[config.mk]
export PLATFORM = asap7
export DESIGN_NAME = blpixgain_flat
export DESIGN_NICKNAME = d
export VERILOG_FILES = /design/src/rtl/blpix_pkg.sv /design/src/rtl/blpixgain_if.sv /design/src/rtl/blpixsat.sv /design/src/rtl/blpixgain.sv /design/src/flat_wrapper.sv
export SDC_FILE = /design/constraint.sdc
export NUM_CORES = 1
export LEC_CHECK = 0
export ABC_AREA = 1
export BUFFER_PORTS_ARGS = -buffer_cell BUFx4_ASAP7_75t_R
export CAP_MARGIN = 20
export CORE_UTILIZATION = 52
export CORNER = TC
export CTS_BUF_LIST = BUFx16f_ASAP7_75t_R
export DETAILED_ROUTE_END_ITERATION = 10
export PLACE_DENSITY = 0.79
export REMOVE_ABC_BUFFERS = 1
export SETUP_SLACK_MARGIN = 50.0
export SYNTH_ARGS = -nofsm -noshare
export SYNTH_HDL_FRONTEND = slang
export SYNTH_SLANG_ARGS = --single-unit
export TNS_END_PERCENT = 30
[constraint.sdc]
# times in ps, capacitances in fF
create_clock -name clk -period 820 [get_ports clk]
set_input_delay 41 -clock clk [delete_from_list [all_inputs] [get_ports clk]]
set_output_delay 41 -clock clk [all_outputs]
set_load 3 [all_outputs]
[src/rtl/blpix_pkg.sv]
// Shared constants and helpers for the blpixgain pixel gain/saturation stage.
package blpix_pkg;
  localparam int NCH_DEF = 10;
  localparam int IW_DEF  = 10;
  localparam int OW_DEF  = 8;
  localparam int GW_DEF  = 2;
  localparam int CW_DEF  = 16;
  localparam int MAXW    = 64;
  localparam int PCW     = 7;

  function automatic logic [PCW-1:0] popcount(input logic [MAXW-1:0] v);
    logic [PCW-1:0] n;
    n = '0;
    for (int i = 0; i < MAXW; i++) n = n + PCW'(v[i]);
    return n;
  endfunction

  // Ones at every bit position >= lo; a sample fits only if these bits are clear.
  function automatic logic [MAXW-1:0] clip_mask(input int lo);
    return {MAXW{1'b1}} << lo;
  endfunction
endpackage

[src/rtl/blpixgain_if.sv]
// Pixel tap stream plus frame-sync controls and saturation statistics.
interface blpixgain_if import blpix_pkg::*; #(
  parameter int NCH = NCH_DEF,
  parameter int IW  = IW_DEF,
  parameter int OW  = OW_DEF,
  parameter int GW  = GW_DEF,
  parameter int CW  = CW_DEF
);
  logic              tv;
  logic [GW-1:0]     gsel;
  logic              rnd_en;
  logic              vin;
  logic [NCH*IW-1:0] din;
  logic              vout;
  logic [NCH*OW-1:0] dout;
  logic [NCH-1:0]    sat;
  logic [GW-1:0]     gsel_act;
  logic [CW-1:0]     satcnt;
  logic              satcnt_vld;

  modport master (output tv, gsel, rnd_en, vin, din,
                  input  vout, dout, sat, gsel_act, satcnt, satcnt_vld);
  modport slave  (input  tv, gsel, rnd_en, vin, din,
                  output vout, dout, sat, gsel_act, satcnt, satcnt_vld);
endinterface

[src/rtl/blpixsat.sv]
// One tap: right shift by sh, optional half-LSB round, clip to OW bits, registered.
module blpixsat import blpix_pkg::*; #(
  parameter int IW = IW_DEF,
  parameter int OW = OW_DEF,
  parameter int SW = 2
) (
  input  logic          clk,
  input  logic          init,
  input  logic          en,
  input  logic [IW-1:0] din,
  input  logic [SW-1:0] sh,
  input  logic          rnd,
  output logic [OW-1:0] dout,
  output logic          sat
);
  logic [OW-1:0] res, dout_d, dout_q;
  logic [OW:0]   sum;
  logic          hi, rbit, sat_d, sat_q;

  always_comb begin
    // truncation is lossless whenever hi is clear, which is the only case it is used
    res    = OW'(din >> sh);
    hi     = |(MAXW'(din) & clip_mask(OW + int'(sh)));
    // bit sh of {din,0} is din[sh-1], and the appended zero makes sh=0 a no-op
    rbit   = rnd & (|(MAXW'({din, 1'b0}) &
                      (clip_mask(int'(sh)) ^ clip_mask(int'(sh) + 1))));
    sum    = {1'b0, res} + (OW+1)'(rbit);
    dout_d = dout_q;
    sat_d  = sat_q;
    if (en) begin
      sat_d  = hi | sum[OW];
      dout_d = (hi | sum[OW]) ? '1 : sum[OW-1:0];
    end
  end

  always_ff @(posedge clk) begin
    if (init) begin
      dout_q <= '0;
      sat_q  <= 1'b0;
    end else begin
      dout_q <= dout_d;
      sat_q  <= sat_d;
    end
  end

  assign dout = dout_q;
  assign sat  = sat_q;
endmodule

[src/rtl/blpixgain.sv]
// Frame-synchronous pixel gain stage: shadow gain regs, stage-1 capture, NCH clip lanes,
// and a per-frame saturated-sample counter.
module blpixgain import blpix_pkg::*; #(
  parameter int NCH = NCH_DEF,
  parameter int IW  = IW_DEF,
  parameter int OW  = OW_DEF,
  parameter int GW  = GW_DEF,
  parameter int CW  = CW_DEF
) (
  input logic        clk,
  input logic        init,
  blpixgain_if.slave bus
);
  localparam int GMAX   = IW - OW;
  localparam int SW     = (GMAX < 1) ? 1 : $clog2(GMAX + 1);
  localparam int STAGES = 2;
  localparam int AW     = CW + PCW + 1;

  logic [GW-1:0]          gsel_act_d, gsel_act_q;
  logic                   rnd_act_d, rnd_act_q;
  logic [STAGES:1]        vld_pipe_d, vld_pipe_q;
  logic [NCH-1:0][IW-1:0] din_d, din_q;
  logic [SW-1:0]          sh_d, sh_q;
  logic                   rnd_d, rnd_q;
  logic [CW-1:0]          acc_d, acc_q, satcnt_d, satcnt_q;
  logic                   satcnt_vld_d, satcnt_vld_q;
  logic [NCH-1:0][OW-1:0] dout_w;
  logic [NCH-1:0]         sat_w;
  logic [PCW-1:0]         inc;
  logic [AW-1:0]          acc_sum;

  // Stage 1 latches the gain in force with the sample so a tv never splits one.
  always_comb begin
    gsel_act_d = bus.tv ? bus.gsel   : gsel_act_q;
    rnd_act_d  = bus.tv ? bus.rnd_en : rnd_act_q;
    vld_pipe_d = {vld_pipe_q[STAGES-1:1], bus.vin};
    din_d      = din_q;
    sh_d       = sh_q;
    rnd_d      = rnd_q;
    if (bus.vin) begin
      din_d = bus.din;
      sh_d  = (int'(gsel_act_q) >= GMAX) ? '0 : SW'(GMAX - int'(gsel_act_q));
      rnd_d = rnd_act_q;
    end
  end

  // On tv the current cycle's clips open the new frame rather than close the old one.
  always_comb begin
    inc          = vld_pipe_q[STAGES] ? popcount(MAXW'(sat_w)) : '0;
    acc_sum      = AW'(bus.tv ? '0 : acc_q) + AW'(inc);
    acc_d        = (|acc_sum[AW-1:CW]) ? '1 : acc_sum[CW-1:0];
    satcnt_d     = bus.tv ? acc_q : satcnt_q;
    satcnt_vld_d = bus.tv;
  end

  always_ff @(posedge clk) begin
    if (init) begin
      gsel_act_q   <= '0;
      rnd_act_q    <= 1'b0;
      vld_pipe_q   <= '0;
      din_q        <= '0;
      sh_q         <= '0;
      rnd_q        <= 1'b0;
      acc_q        <= '0;
      satcnt_q     <= '0;
      satcnt_vld_q <= 1'b0;
    end else begin
      gsel_act_q   <= gsel_act_d;
      rnd_act_q    <= rnd_act_d;
      vld_pipe_q   <= vld_pipe_d;
      din_q        <= din_d;
      sh_q         <= sh_d;
      rnd_q        <= rnd_d;
      acc_q        <= acc_d;
      satcnt_q     <= satcnt_d;
      satcnt_vld_q <= satcnt_vld_d;
    end
  end

  for (genvar k = 0; k < NCH; k++) begin : g_lane
    blpixsat #(.IW(IW), .OW(OW), .SW(SW)) u_sat (
      .clk  (clk),
      .init (init),
      .en   (vld_pipe_q[STAGES-1]),
      .din  (din_q[k]),
      .sh   (sh_q),
      .rnd  (rnd_q),
      .dout (dout_w[k]),
      .sat  (sat_w[k])
    );
  end

  assign bus.vout       = vld_pipe_q[STAGES];
  assign bus.dout       = dout_w;
  assign bus.sat        = sat_w;
  assign bus.gsel_act   = gsel_act_q;
  assign bus.satcnt     = satcnt_q;
  assign bus.satcnt_vld = satcnt_vld_q;
endmodule

[src/flat_wrapper.sv]
// flat-port wrapper written by rule: the top's interface ports become plain ports
module blpixgain_flat import blpix_pkg::*;
#(
  parameter int NCH = NCH_DEF,
  parameter int IW  = IW_DEF,
  parameter int OW  = OW_DEF,
  parameter int GW  = GW_DEF,
  parameter int CW  = CW_DEF
)
  (clk, init, bus_tv, bus_gsel, bus_rnd_en, bus_vin, bus_din, bus_vout, bus_dout, bus_sat, bus_gsel_act, bus_satcnt, bus_satcnt_vld);
  blpixgain_if #(.NCH(NCH), .IW(IW), .OW(OW), .GW(GW), .CW(CW)) bus_i ();
  input logic clk;
  input logic init;
  input wire logic [$bits(bus_i.tv)-1:0] bus_tv;
  input wire logic [$bits(bus_i.gsel)-1:0] bus_gsel;
  input wire logic [$bits(bus_i.rnd_en)-1:0] bus_rnd_en;
  input wire logic [$bits(bus_i.vin)-1:0] bus_vin;
  input wire logic [$bits(bus_i.din)-1:0] bus_din;
  output wire logic [$bits(bus_i.vout)-1:0] bus_vout;
  output wire logic [$bits(bus_i.dout)-1:0] bus_dout;
  output wire logic [$bits(bus_i.sat)-1:0] bus_sat;
  output wire logic [$bits(bus_i.gsel_act)-1:0] bus_gsel_act;
  output wire logic [$bits(bus_i.satcnt)-1:0] bus_satcnt;
  output wire logic [$bits(bus_i.satcnt_vld)-1:0] bus_satcnt_vld;
  assign bus_i.tv = bus_tv;
  assign bus_i.gsel = bus_gsel;
  assign bus_i.rnd_en = bus_rnd_en;
  assign bus_i.vin = bus_vin;
  assign bus_i.din = bus_din;
  assign bus_vout = bus_i.vout;
  assign bus_dout = bus_i.dout;
  assign bus_sat = bus_i.sat;
  assign bus_gsel_act = bus_i.gsel_act;
  assign bus_satcnt = bus_i.satcnt;
  assign bus_satcnt_vld = bus_i.satcnt_vld;
  blpixgain #(.NCH(NCH), .IW(IW), .OW(OW), .GW(GW), .CW(CW)) u_core (.clk(clk), .init(init), .bus(bus_i));
endmodule
==> flow_summary.ini, run 1 <==
[clock_network]
cts_tree = done
numCtsBuffers = 15
path_clk_slew_ps = 16
cts-root-buf = BUFx16f
cts_setup_buffers = 0
cts_buffer_depth = 3
clkSinkCount = 231
htreeDepth = 1
insertion_delay_ps = 70

[power_and_ir_drop]
leakage_nw = 208
p_per_area_nw_per_um2 = 3660
finalPower_mw = 0.848
peakVddDrop_uv = 1480

[drt]
wl_m3_um = 2030
drt-total-wl_um = 4060
drt-m2-wl_um = 1520
wire_per_inst_um = 1.98
vias = 13954
initialDrtViolationCount = 256
drc = 0
avgViaCountPerCell = 6.79
drtAntennaViolNets = 0
wl_m4_um = 362
firstDrtPassIters = 4

[timing]
fin_skew_ps = 6.58
finalHoldViolCount = 0
maxSlewHeadroom_pct = 27.1
slew_viol_final = 0
tightest_slew_ps = 233
rsz0062_at_grt = false
fin_crit_ps = 698
fin_crit_sh_pct = 85.2
fmax_ghz = 1.43
setup_viol = 0
tns_ps = 0

[run_status]
status = finished, final reports clean

[synthesis]
syn_avg_cell_area_um2 = 0.120
synth.largest_area_cell = DFFHQNx1
synth_cells = 1665
synthFlopType = DFFHQNx1
async_reset_ff_share_pct = 0
yosysWarnings = 1
ys_seq_area_share_pct = 33.7
synth_cell_type_count = 38
synth_top_area_share_pct = 33.7
synth_top_cells_by_count = INVx1, DFFHQNx1, AO21x1
synthTopCellsByArea = DFFHQNx1, INVx1, OA21x2
yosys_register_bits = 231
yosysMostFrequentCell = INVx1
synth_area_um2 = 200

[global_routing]
grt_usage_pct = 10.6
grt_first_pass_wirelength_um = 6450
gr-total-overflow = 0
grt_max_degree = 104
grt_pass1_vias = 13510

[min_path]
min_from = bus_rnd_en
hp-class = input pin to register

[place]
dp_cells = 1927
place.gp.congestion = 0.554
port-buffer-count = 216
dp_hpwl_um = 2810
dpl_cell_area_um2 = 218

[worst_setup_path]
slowest_delay_ps = 71
arrival_ps = 752
critPathKind = register to register
setup.worst_path.start = u_core.g_lane[0].u_sat.sat
required_ps = 874
endpoint_kind = register
start_kind = register
rr_startpoint = u_core.g_lane[0].u_sat.sat
cp_common_cell = FAx1
path_max_fanout = 4
slowest_stage = DFFHQNx1
crit_chain = XOR2x2, FAx1, INVx1, FAx1, INVx1, FAx1, INVx1, FAx1, FAx1, NAND2x1, FAx1, INVx1, FAx1, INVx1, OAI21x1, NAND3x1, NOR2x1, XNOR2x2, AOI21x1

[cells_and_area]
syn2layout_area_growth_pct = 16.1
diodes = 0
nets = 2017
design_area_um2 = 232
final_layout_size_suffix_gt1_share_pct = 35.8
final_core_util_pct = 61.1
final-instance-count-excl-fill = 2055

[die]
core_um2 = 380
die_w_um = 21.6
io_pins = 217
initial_utilization_pct = 52.6
die_area_um2 = 467
placementRows = 72
die_y_um = 21.6

[flow_run]
drv_cap = 0
==> layout by cell type (no fill, tap or decap), types with 3 or more instances in the layout <==
| cell type | Yosys | routed |
|---|---|---|
| OAI21x1 | 26 | 26 |
| AND4x1 | 9 | 9 |
| NAND3x1 | 14 | 14 |
| INVx2 | 1 | 4 |
| BUFx16f | 0 | 16 |
| XNOR2x2 | 31 | 31 |
| INVx1 | 360 | 362 |
| NAND3x2 | 6 | 6 |
| OA211x2 | 15 | 15 |
| DFFHQNx1 | 231 | 229 |
| AO22x1 | 114 | 114 |
| NOR2x1 | 87 | 87 |
| XOR2x2 | 32 | 32 |
| AND2x2 | 56 | 56 |
| OR2x2 | 16 | 16 |
| BUFx3 | 8 | 7 |
| NAND2x1 | 69 | 69 |
| NAND2x2 | 6 | 6 |
| AND3x1 | 6 | 6 |
| NOR3x1 | 9 | 9 |
| NOR3x2 | 7 | 7 |
| BUFx2 | 89 | 102 |
| OA21x2 | 150 | 150 |
| AOI21x1 | 121 | 121 |
| AO21x1 | 153 | 153 |
| FAx1 | 7 | 7 |
| OR3x1 | 12 | 12 |
| AOI211x1 | 3 | 3 |
| NOR2x2 | 10 | 10 |
| BUFx4 | 1 | 216 |
==> worst max-delay path: cells and delay by family (launching register included) <==
kind            cells  cell delay (ps)
buf+inv             5              100
flops               1               71
simple gates        3               60
xor+xnor            2               84
compound gates      2               39
fa+ha+maj           7              327
==> power by group <==
part | internal (mW) | switching [mW] | leakage [nW]
clock network | 0.139 | 0.124 | 8.86
registers | 0.359 | 0.0130 | 52.1
logic | 0.105 | 0.109 | 147
total | 0.603 | 0.246 | 208
==> final timing paths <==
| path | endpoint | slack, ps | cells past startpoint |
|---|---|---|---|
| worst max-delay path | u_core.acc_q[11] | 122 | 19 |
| worst min-delay path | u_core.rnd_act_q | 3 | 2 |
| worst max register to register | u_core.acc_q[11] | 122 | 19 |
| worst min register to register | u_core.bus.satcnt[4] | 50 | 1 |
==> registers in the layout (all words and copies together), names as in the netlist <==
| signal | flops |
|---|---|
| u_core.sh_q | 2 |
| u_core.bus.gsel_act | 2 |
| u_core.din_q | 100 |
| u_core.bus.satcnt | 16 |
| u_core.acc_q | 16 |
| u_core.rnd_act_q | 1 |
| u_core.rnd_q | 1 |
| u_core.vld_pipe_q | 2 |
| u_core.g_lane.u_sat.dout | 80 |
| u_core.g_lane.u_sat.sat | 10 |
| u_core.bus.satcnt_vld | 1 |
==> stage by stage <==
stage          hold slack [ps]  setup slack, ps
2_1_floorplan             35.7             -182
3_3_place_gp              52.5              137
3_5_place_dp              52.0              122
4_1_cts                  0.201              122
5_1_grt                 0.0529             79.0
6_report                  2.71              122
==> layout make-up <==
class,count,area [um2]
tap,144,4.20
inverter,362,16.0
clock inverter,9,0.889
timing repair buffer,327,30.7
multi-input combinational,966,108
clock buffer,16,5.13
sequential,231,67.4
fill,1987,148
==> logic make-up (layout without fill, tap and decap cells) <==
logic type,Yosys count,after routing,share of synthesized area [%]
AO/OA/AOI/OAI,585,585,31.8
XOR/XNOR,63,63,5.06
adder cells (fa/ha/maj),7,7,0.715
buffers and inverters,468,714,12.4
flip-flops,231,231,33.7
AND/OR/NAND/NOR,311,311,16.4
==> repair_timing <==
action,in CTS,in global routing
hold buffers,101,1
hold endpoints to repair,101,1
resized for setup,0,0
==> per-layer routing <==
metal	GRT usage [%]	share of wire [%]	vias to the layer above
M6	0	0	0
M2	23.2	37	7404
M4	2.64	8.9	153
M1	-	-	5783
M5	2.38	3.7	0
M3	23.1	50	614
M7	0	0	-
Power figures use the tool's default switching activity.
==> run 2, diff against run 1 <==
Settings changed: CORE_UTILIZATION 52 to 40, HOLD_SLACK_MARGIN set to 6.0, PLACE_DENSITY 0.79 to 0.65.
==> run 2 against run 1 <==
Global-route usage is 2.1 points lower. Clock skew increased by 1.4 ps. Routed wire length grew 3.3%. Critical path type unchanged. Combinational power about the same. Via count shrank 0.83%. First-iteration DRC count decreased by 16%. Sequential cell count stayed put. Cell count up 1.0%. Non-clock buffer count is the same.
==> flow_summary.ini, run 2 (synthesized netlist as in run 1, its figures left out) <==
[run_status]
status = finished, final reports clean

[die]
core_um2 = 494
io_pins = 217
die_area_um2 = 593
die_y_um = 24.3
initial_utilization_pct = 40.5
die_w_um = 24.3
placementRows = 82

[cells_and_area]
largest_reg_flops = 100
syn2layout_area_growth_pct = 16.2
design_area_um2 = 232
mostFrequentLayoutCell = INVx1
top_register = u_core.din_q
nets = 2017
final_layout_size_suffix_gt1_share_pct = 36.0
final_cell_mix = INVx1, DFFHQNx1, BUFx4, AO21x1, OA21x2
diodes = 0

[worst_setup_path]
r2r_cells = 18
start_kind = register
required_ps = 871
endpoint_kind = register
rr_startpoint = u_core.g_lane[0].u_sat.sat
r2r_end = u_core.acc_q[9]
critPathKind = register to register
r2r_slack_ps = 122
arrival_ps = 749
path_max_fanout = 4

[global_routing]
grt_max_degree = 104
grt_usage_pct = 8.53
grt_pass1_vias = 13179
grt_first_pass_wirelength_um = 6530
gr-total-overflow = 0

[drt]
initialDrtViolationCount = 214
drt-total-wl_um = 4190
drtAntennaViolNets = 0
wire_per_inst_um = 2.02
avgViaCountPerCell = 6.67
firstDrtPassIters = 4
vias = 13838
drc = 0

[power_and_ir_drop]
seqPwrFrac_pct = 43.7
leakage_nw = 207
p_clk_share_pct = 31.1
peakVddDrop_uv = 1650
p_switching_mw = 0.247
finalPower_mw = 0.849
p_sw_share_pct = 29.1
p_per_area_nw_per_um2 = 3660
p_int_mw = 0.602
p_comb_share_pct = 25.2

[timing]
setup_viol = 0
fmax_ghz = 1.43
rsz0062_at_grt = false
maxSlewHeadroom_pct = 25.4
slew_viol_final = 0
fin_crit_ps = 698
tns_ps = 0
fin_crit_sh_pct = 85.1
finalHoldViolCount = 0
fin_skew_ps = 8.01
tightest_slew_ps = 239

[flow_run]
drv_cap = 0

[clock_network]
insertion_delay_ps = 71
cts_tree = done
clkSinkCount = 231
numCtsBuffers = 15
cts-root-buf = BUFx16f
htreeDepth = 1
path_clk_slew_ps = 17
cts_buffer_depth = 3

[min_path]
holdPathEnd = u_core.din_q[24]
hp-class = input pin to register
whs_path_depth = 3
min_from = bus_din[24]

[place]
port-buffer-count = 216
dp_hpwl_um = 2910
dpl_cell_area_um2 = 219
place.gp.congestion = 0.546
[run 2: cell types whose count changed in the layout (fill, tap and decap cells not counted), sizes merged]
cell / previous run / this run
INV: 370 / 372
CKINVDC: 1 / 0
[run 2: worst max-delay path by stage]
| stage | from | to | slack [ps] | depth (start not counted) |
|---|---|---|---|---|
| floorplan | u_core.sh_q[1] | u_core.g_lane[2].u_sat.dout[0] | -182 | 8 |
| global placement | u_core.g_lane[0].u_sat.sat | u_core.acc_q[11] | 133 | 19 |
| detailed placement | u_core.g_lane[0].u_sat.sat | u_core.acc_q[11] | 122 | 19 |
| CTS | u_core.g_lane[0].u_sat.sat | u_core.acc_q[9] | 118 | 18 |
| global route | u_core.g_lane[0].u_sat.sat | u_core.acc_q[9] | 91 | 18 |
| finish | u_core.g_lane[0].u_sat.sat | u_core.acc_q[9] | 122 | 18 |
[run 2: layer usage]
metal	vias up	GRT usage (%)	share of wire (%)	wire length [um]
M1	5785	-	-	-
M2	7356	19.4	40	1680
M3	564	18.0	49	2050
M4	133	2.15	7.7	322
M5	0	1.78	3.2	135
M6	0	0	0	0
M7	-	0	0	0
[run 2: cell type report]
class,instances,area (um2)
inverter,362,16.0
clock buffer,16,5.13
sequential,231,67.4
tap,164,4.78
timing repair buffer,327,30.4
clock inverter,10,0.656
fill,2538,262
multi-input combinational,966,108
[run 2: critical path, stage by stage (launching register included)]
cell and delay, ps:
DFFHQNx1 71, XOR2x2 46, FAx1 48, INVx1 17
FAx1 64, INVx1 18, FAx1 48, INVx1 18
FAx1 30, FAx1 62, NAND2x1 19, FAx1 37
INVx1 28, FAx1 36, INVx1 18, OAI21x1 30
AND4x1 39, XNOR2x2 37, AOI21x1 12
[run 2: stage by stage]
| stage | std cells | worst slack [ps] | util, % | hold slack, ps |
|---|---|---|---|---|
| CTS | 2076 | 118 | 47.0 | 7.52 |
| global route | 2076 | 91.2 | 47.0 | 9.78 |
| floorplan | 1559 | -182 | - | 35.7 |
| global placement | 1947 | 133 | 44.3 | 52.3 |
| finish | 2076 | 122 | 47.0 | 12.8 |
| detailed placement | 1947 | 122 | 44.3 | 52.7 |
[run 2: timing repair]
action	in CTS	in global routing
gates resized for setup	0	0
hold buffers	103	0
endpoints found under the hold margin	103	0
setup buffers	0	0
[run 2: power by group through the flow]
stage | logic, mW | registers [mW] | clock network (mW)
2_1_floorplan | 0.158 | 0.382 | 0
3_3_place_gp | 0.206 | 0.382 | 0
3_5_place_dp | 0.207 | 0.382 | 0
4_1_cts | 0.216 | 0.372 | 0.268
5_1_grt | 0.225 | 0.372 | 0.277
6_report | 0.214 | 0.371 | 0.264
==> run 3, diff against run 2 <==
Settings changed: CELL_PAD_IN_SITES_DETAIL_PLACEMENT set to 1, CELL_PAD_IN_SITES_GLOBAL_PLACEMENT set to 1, CTS_BUF_LIST BUFx16f_ASAP7_75t_R to not set, PLACE_DENSITY 0.65 to 0.78, RECOVER_POWER set to 100.
==> run 3 against run 2 <==
The run now ends with max-capacitance violations, max-slew violations unresolved. Combinational power rose by 5%. Critical path type unchanged. Critical endpoint is now u_core.g_lane[6].u_sat.dout[1]. Core utilization grew 1.3 points. Global-route usage up 1.1 points. Worst hold slack gained 1.9 ps. Setup slack lost 46 ps. Largest power group unchanged. Cell count rose by 5.0%. Critical path depth down 8. Highest routed layer unchanged. Via count rose by 5.8%. Die area is the same.
==> flow_summary.ini, run 3 (synthesized netlist as in run 1, its figures left out) <==
[place]
dp_cells = 1947
place.gp.congestion = 0.553
port-buffer-count = 216
dp_hpwl_um = 3120

[timing]
fin_crit_ps = 744
fin_skew_ps = 8.53
maxSlewHeadroom_pct = -63.9
tns_ps = 0
fin_hold_ws_ps = 14.7
fmax_ghz = 1.34
fin_crit_sh_pct = 90.7
tightest_slew_ps = 524
slew_viol_final = 210
setup_viol = 0
finalHoldViolCount = 0
rsz0062_at_grt = false

[die]
placementRows = 82
core_um2 = 494
die_w_um = 24.3
die_y_um = 24.3
die_area_um2 = 593
io_pins = 217
initial_utilization_pct = 40.5

[drt]
vias = 14646
initialDrtViolationCount = 207
drtAntennaViolNets = 0
firstDrtPassIters = 4
drc = 0
drt-total-wl_um = 4680
wire_per_inst_um = 2.15
avgViaCountPerCell = 6.72

[min_path]
min_from = bus_vin
hp-class = input pin to register
holdPathEnd = u_core.sh_q[0]
whs_path_depth = 3

[clock_network]
insertion_delay_ps = 84
post_cts_resize_count = 0
cts_tree = done
numCtsBuffers = 15
cts_setup_buffers = 0
cts-root-buf = BUFx8
holdBufCountCts = 207
clkSinkCount = 231
cts_buffer_depth = 3
path_clk_slew_ps = 16
htreeDepth = 1

[worst_setup_path]
r2r_cells = 10
required_ps = 892
rr_startpoint = u_core.sh_q[1]
endpoint_kind = register
crit_chain = INVx1, BUFx2, OR3x1, AOI21x1, NAND2x2, NOR3x2, NAND3x2, NOR3x1, AOI21x1, AOI21x1
slowest_stage = INVx1
arrival_ps = 816
slowest_delay_ps = 236
setup.worst_path.start = u_core.sh_q[1]
r2r_slack_ps = 76
r2r_end = u_core.g_lane[6].u_sat.dout[1]
cp_common_cell = AOI21x1
path_max_fanout = 61
start_kind = register
critPathKind = register to register

[power_and_ir_drop]
p_per_area_nw_per_um2 = 3530
p_int_mw = 0.599
p_switching_mw = 0.244
p_clk_share_pct = 29.4
p_sw_share_pct = 29.0
p_comb_share_pct = 26.7
leakage_nw = 213
seqPwrFrac_pct = 44.0
peakVddDrop_uv = 1590

[cells_and_area]
syn2layout_area_growth_pct = 19.5
nets = 2122
mostFrequentLayoutCell = INVx1
final_layout_size_suffix_gt1_share_pct = 39.0
largest_reg_flops = 100
final-instance-count-excl-fill = 2179
n_fill_cell = 3369
final_cell_mix = INVx1, DFFHQNx1, BUFx2, BUFx4, AO21x1
diodes = 0
top_register = u_core.din_q
final_core_util_pct = 48.3

[global_routing]
grt_first_pass_wirelength_um = 7380
grt_usage_pct = 9.58
grt_use_m4_pct = 2.23
busiest_layer = M3
m3_usage_pct = 21.2
m2_usage_pct = 20.7
grt_max_degree = 117
gr-total-overflow = 0
grt_pass1_vias = 14638

[run_status]
status = finished, violations left
violations = max-capacitance violations, max-slew violations

[flow_run]
drv_cap = 1
[run 3: cell count changes in the layout (fill, tap and decap cells not counted), moves of 3 or more]
cell,delta
BUFx16f,-4
BUFx2,+114
BUFx3,-3
BUFx8,+3
INVx2,-6
[run 3: metrics by stage]
stage	power, mW	cell area [um2]	setup WS (ps)
final	0.843	239	75.9
after floorplan	0.541	191	-182
after global placement	0.588	219	133
after global routing	0.869	239	41.2
after CTS	0.849	239	107
after detailed placement	0.590	219	113
[run 3: power by group through the flow]
stage	clock [mW]	combinational [mW]	sequential [mW]
6_report	0.248	0.225	0.371
4_1_cts	0.252	0.225	0.371
3_5_place_dp	0	0.208	0.382
3_3_place_gp	0	0.207	0.381
5_1_grt	0.261	0.237	0.371
2_1_floorplan	0	0.158	0.382
[run 3: layer usage]
metal	wire, um	vias up
M1	-	5996
M2	1830	8004
M3	2380	503
M4	312	143
M5	157	0
M6	0	0
M7	0	-
[run 3: how the worst max path moves through the flow]
stage / to / slack, ps / cells past startpoint
after floorplan: u_core.g_lane[2].u_sat.dout[0] / -182 / 8
after global placement: u_core.acc_q[11] / 133 / 19
after detailed placement: u_core.acc_q[11] / 113 / 19
after CTS: u_core.acc_q[11] / 107 / 19
after global routing: u_core.g_lane[6].u_sat.dout[2] / 41 / 10
final: u_core.g_lane[6].u_sat.dout[1] / 76 / 10
[run 3: final cells by class]
cell class	count	area, um2	area share [%]
repair buffers	432	38.2	16.0
well taps	164	4.78	2.00
flip-flops and latches	231	67.4	28.2
clock buffers	22	5.10	2.14
multi-input cells	966	107	44.9
clock inverters	2	0.175	0.0733
inverters	362	15.9	6.67
[run 3: worst max-delay path: cells and delay by family, from the launching register on]
family | cells | cell delay (ps)
AO/OA/AOI/OAI | 3 | 87
flip-flops | 1 | 123
buffers and inverters | 2 | 340
AND/OR/NAND/NOR | 5 | 133
